<file path="config.mk">
export PLATFORM = asap7
export DESIGN_NAME = instr_mem
export DESIGN_NICKNAME = d
export VERILOG_FILES = /design/src/rtl/instr_mem.sv
export SDC_FILE = /design/constraint.sdc
export NUM_CORES = 2
export LEC_CHECK = 0
export BUFFER_PORTS_ARGS = -buffer_cell BUFx4_ASAP7_75t_R
export CORE_UTILIZATION = 35
export CORNER = TC
export CTS_BUF_LIST = BUFx4_ASAP7_75t_R
export DETAILED_ROUTE_END_ITERATION = 6
export GPL_ROUTABILITY_DRIVEN = 0
export SYNTH_ARGS = -nofsm -noshare
export SYNTH_HDL_FRONTEND = slang
export SYNTH_SLANG_ARGS = --single-unit
</file>
<file path="constraint.sdc">
# times in ps, capacitances in fF
create_clock -name clock -period 500 [get_ports clock]
set_clock_uncertainty 5 [all_clocks]
set_input_delay 50 -clock clock [delete_from_list [all_inputs] [get_ports clock]]
set_output_delay 50 -clock clock [all_outputs]
set_load 3 [all_outputs]
</file>
<file path="src/rtl/instr_mem.sv">
// Instruction memory: registered fetch port plus a reload FSM that clears the
// array to HALT_WORD and then streams in a new program over a valid/ready link.
module instr_mem #(
  parameter int unsigned       ADDR_W    = 8,
  parameter int unsigned       DATA_W    = 16,
  parameter int unsigned       DEPTH     = 256,
  parameter logic [DATA_W-1:0] HALT_WORD = DATA_W'(16'h0800)
) (
  input  logic              clock,
  input  logic              reset,
  input  logic              f_en,
  input  logic              f_flush,
  input  logic [ADDR_W-1:0] f_addr,
  output logic [DATA_W-1:0] f_instr,
  output logic              f_valid,
  input  logic              ld_start,
  input  logic              ld_valid,
  input  logic              ld_last,
  input  logic [DATA_W-1:0] ld_data,
  output logic              ld_ready,
  output logic              ld_busy,
  output logic [ADDR_W:0]   ld_count
);

  localparam int unsigned     CNT_W   = ADDR_W + 1;
  localparam int unsigned     IDX_W   = (DEPTH > 1) ? $clog2(DEPTH) : 1;
  localparam logic [CNT_W-1:0] DEPTH_C = CNT_W'(DEPTH);
  localparam logic [CNT_W-1:0] LAST_C  = CNT_W'(DEPTH - 1);

  typedef enum logic [1:0] {IDLE, CLEAR, LOAD, DONE} state_t;

  state_t             state, state_d;
  logic [CNT_W-1:0]   clr_ptr, clr_ptr_d, count_d;
  logic               ready_d, busy_d, we, accept;
  logic [IDX_W-1:0]   waddr;
  logic [DATA_W-1:0]  wdata;
  logic [DATA_W-1:0]  mem [DEPTH];

  // Next-state, write-port and next-output logic for the load FSM
  always_comb begin
    state_d   = state;
    clr_ptr_d = clr_ptr;
    count_d   = ld_count;
    we        = 1'b0;
    accept    = 1'b0;
    waddr     = '0;
    wdata     = ld_data;
    case (state)
      IDLE: begin
        if (ld_start) begin
          state_d   = CLEAR;
          clr_ptr_d = '0;
          count_d   = '0;
        end
      end
      CLEAR: begin
        we        = 1'b1;
        waddr     = IDX_W'(clr_ptr);
        wdata     = HALT_WORD;
        clr_ptr_d = clr_ptr + CNT_W'(1);
        if (clr_ptr == LAST_C) state_d = LOAD;
      end
      LOAD: begin
        accept = ld_valid && ld_ready && (ld_count != DEPTH_C);
        if (accept) begin
          we      = 1'b1;
          waddr   = IDX_W'(ld_count);
          count_d = ld_count + CNT_W'(1);
          if (ld_last || (count_d == DEPTH_C)) state_d = DONE;
        end
      end
      DONE:    state_d = IDLE;
      default: state_d = IDLE;
    endcase
    busy_d  = (state_d != IDLE);
    ready_d = (state_d == LOAD) && (count_d != DEPTH_C);
  end

  always_ff @(posedge clock) begin
    if (reset) begin
      state    <= IDLE;
      clr_ptr  <= '0;
      ld_count <= '0;
      ld_ready <= 1'b0;
      ld_busy  <= 1'b0;
    end else begin
      state    <= state_d;
      clr_ptr  <= clr_ptr_d;
      ld_count <= count_d;
      ld_ready <= ready_d;
      ld_busy  <= busy_d;
    end
  end

  // Single write port shared by clear and load; contents are never reset
  always_ff @(posedge clock) begin
    if (we && !reset) mem[waddr] <= wdata;
  end

  // Registered fetch; a busy loader hides the partially written program
  always_ff @(posedge clock) begin
    if (reset || f_flush || ld_busy) begin
      f_instr <= HALT_WORD;
      f_valid <= 1'b0;
    end else if (f_en) begin
      f_valid <= 1'b1;
      if ({1'b0, f_addr} >= DEPTH_C) f_instr <= HALT_WORD;
      else                           f_instr <= mem[IDX_W'(f_addr)];
    end
  end

endmodule

</file>
==> metrics.csv <==
stage,metric,value,unit
status,status,"complete, no violations",
final_layout,seq_area,1210,sq um
worst_setup_path,worstPathArrival,666,ps
sta,setup_slack,4.28,ps
final_layout,postLayoutCellArea,2950,sq um
power,pwr-share-comb,0.088,
worst_setup_path,startpoint_type,flip-flop,
yosys,yosys_register_bits,4135,
power,vdd_drop_max,2460,uV
worst_setup_path,cp_common_cell,BUFx3,
sta,finalMaxSlewViolations,0,
detailed_routing,wl,79500,um
final_layout,final_cells,23200,
yosys,syn_area,2820,sq um
final_layout,utilization,0.369,
sta,timing.final.crit_period,496,ps
yosys,synthSimpleGateAreaFrac,0.223,
floorplanning,fp-row-count,331,
detailed_routing,wl_per_cell,3.42,um
yosys,synth-xor-area-share,0,
final_layout,n_antenna_cell,0,
yosys,syn_inst,21500,
power,clkPwrFrac,0.401,
yosys,yosys.cell_types.count,43,
clocking,numCtsBuffers,731,
worst_setup_path,end_kind,flip-flop,
clocking,htree_levels,6,
power,switching_power,4.78,mW
floorplanning,ios,59,
sta,maxSlewHeadroom,0.117,
global_routing,grt_pass1_wl,111000,um
placement,place_area,2820,sq um
sta,finalSetupViolations,0,
detailed_routing,postRouteAntennaNets,0,
job,maxCapViolations,0,
floorplanning,die_w,91.7,um
power,switching_share,0.248,
floorplanning,dieArea,8410,sq um
floorplanning,initial_core_util,0.352,
global_routing,grt_start_max_net_pins,93,
yosys,synth_compound_gate_area_share,0.268,
clocking,cts_root_buf,BUFx4,
detailed_routing,drc_errors,0,
global_routing,grt_pass1_vias,166000,
worst_setup_path,slowest_stage,DFFHQNx1,
placement,port_buffers,58,
detailed_routing,num_vias,198000,
power,internal-power,14.5,mW
yosys,synth_fa_ha_area_frac,0,
sta,worstMarginPinSlew,283,ps
yosys,ys_seq_area_frac,0.428,
worst_setup_path,cp_slowest_stage_delay,66,ps
final_layout,nets,21600,
final_layout,drive_above_1_share,0.300,
placement,place_ws,-47.2,ps
yosys,yosysMostFrequentCell,DFFHQNx1,
floorplanning,die_y,91.7,um
yosys,synth_comb_area_leader,compound AO/OA/AOI/OAI gates,
sta,finalHoldViolCount,0,
yosys,synthArstFlopShare,0,
sta,period_share,0.991,
yosys,synth_area_leader_cell,DFFHQNx1,
detailed_routing,firstDrtPassIters,6,
worst_setup_path,critPathRequiredTime,670,ps
final_layout,nFillCells,36700,
clocking,clk_path_buf_depth,4,
final_layout,syn_to_final_growth,4.86,%
yosys,yosysWarningCount,1,
worst_setup_path,crit_path_cell_trace,INVx1 -> OR5x1 -> BUFx3 -> AOI21x1 -> AO21x1 -> NOR2x2 -> BUFx6f -> NAND2x2 -> BUFx3 -> OA21x2,
yosys,yosys_most_used_dff,DFFHQNx1,
power,p_total,19.3,mW
global_routing,track_usage,0.109,
clocking,clock_latency,197,ps
yosys,synthTopCellsByCount,"4135 x DFFHQNx1, 3756 x AO21x1, 3090 x NOR2x1, 2190 x NAND2x1, 1461 x BUFx2",
clocking,clk_pin_slew,18,ps
worst_setup_path,criticalPathCategory,flip-flop to flip-flop,
worst_hold_path,hold_class,primary input to flip-flop,
power,p_leak,2900,nW
clocking,clock-sinks,4135,
global_routing,grt-ovfl-total,0,
placement,dpl.hpwl,52400,um
sta,rsz0062_at_grt,yes,
clocking,cts_tree,done,
power,power_density,6520,nW/um^2
yosys,synth_top_area_share,0.428,
detailed_routing,viasPerCell,8.51,
yosys,mappedNetlistNets,21500,
floorplanning,coreArea,8010,sq um
detailed_routing,drt_iter0_drc,4468,
yosys,synthTopCellsByArea,"DFFHQNx1 43%, AO21x1 12%, NOR2x1 9.6%, NAND2x1 6.8%, OA211x2 5.1%",
placement,place_inst,21800,
yosys,avgSynthCellArea,0.131,sq um
sta,fmax,2020,MHz
final_layout,multi_input_area,1380,sq um
power,seq_power_share,0.512,
worst_setup_path,cp_max_fo,12,
[placed cells by master, fill, tap and decap left out, drive strengths merged, types with 4 or more instances in the layout]
| master | n |
|---|---|
| AND3 | 154 |
| AOI211 | 327 |
| AO21 | 3787 |
| OAI21 | 306 |
| AND4 | 11 |
| OA33 | 126 |
| NAND2 | 2223 |
| AO22 | 6 |
| OR3 | 65 |
| AO33 | 92 |
| OA21 | 1056 |
| OR5 | 7 |
| AO221 | 138 |
| INV | 1115 |
| AOI22 | 5 |
| OR4 | 163 |
| AO32 | 46 |
| OR2 | 610 |
| AOI21 | 35 |
| OA211 | 1228 |
| DFFHQN | 4135 |
| NOR2 | 3099 |
| BUF | 2579 |
| CKINVDC | 4 |
| AND2 | 677 |
| OA221 | 60 |
[logic make-up (layout without fill, tap and decap cells)]
kind of cell           Yosys count  after routing
buffers and inverters         3128           3698
flip-flops                    4135           4135
AO/OA/AOI/OAI                 7224           7224
AND/OR/NAND/NOR               7012           7012
[power groups by stage]
stage	clock (mW)	sequential, mW	combinational (mW)
2_1_floorplan	0	10.2	1.19
3_3_place_gp	0	10.2	1.65
3_5_place_dp	0	10.2	1.65
4_1_cts	7.73	9.86	1.68
5_1_grt	8.11	9.84	1.74
6_report	7.71	9.85	1.69
[critical path: cells and delay by family (launching register included)]
family                 cells  cell delay [ps]
AND/OR/NAND/NOR            3              149
AO/OA/AOI/OAI              3               88
buffers and inverters      4              133
flip-flops                 1               66
[final timing paths]
path	from	end	slack (ps)	cells past startpoint
worst max-delay path	state[0]	mem[195][13]	4	10
worst min register to register	mem[190][15]	mem[190][15]	50	1
worst min-delay path	ld_data[9]	mem[121][9]	34	9
worst max register to register	state[0]	mem[195][13]	4	10
[stage by stage]
step	setup TNS [ps]	hold slack, ps
floorplan	0	48.6
finish	0	34.5
detailed placement	-432	50.5
global placement	-343	49.8
global route	-0.170	4.15
CTS	0	0.379
[sequential cells by signal, summed over array words and instances, names as in the netlist]
name and cells:
f_instr 16, ld_count 9, clr_ptr 9, state 2
ld_busy 1, f_valid 1, ld_ready 1, mem 4096
[timing repair]
item | in CTS | in global routing
endpoints found under the hold margin | 4061 | 0
hold buffers | 185 | 0
gates resized for setup | 0 | 12
endpoints found under the setup margin | 0 | 207
setup buffers | 0 | 7
[area by class of cell]
cell class,count,share of cell area
clock buffer,1116,0.0386
sequential,4135,0.408
inverter,1011,0.0151
timing repair buffer,1463,0.0556
clock inverter,107,0.00284
tap,1161,0.0115
multi-input combinational,14200,0.468
timing repair inverter,1,0.0000148
[per-layer routing]
metal	wire, um	global-route usage	part of all wire
M7	0	0	0
M6	11	0	0.00014
M5	1610	0.0151	0.020
M4	9080	0.0317	0.11
M3	38200	0.222	0.48
M2	30500	0.258	0.38
(Power assumes the default switching activity.)
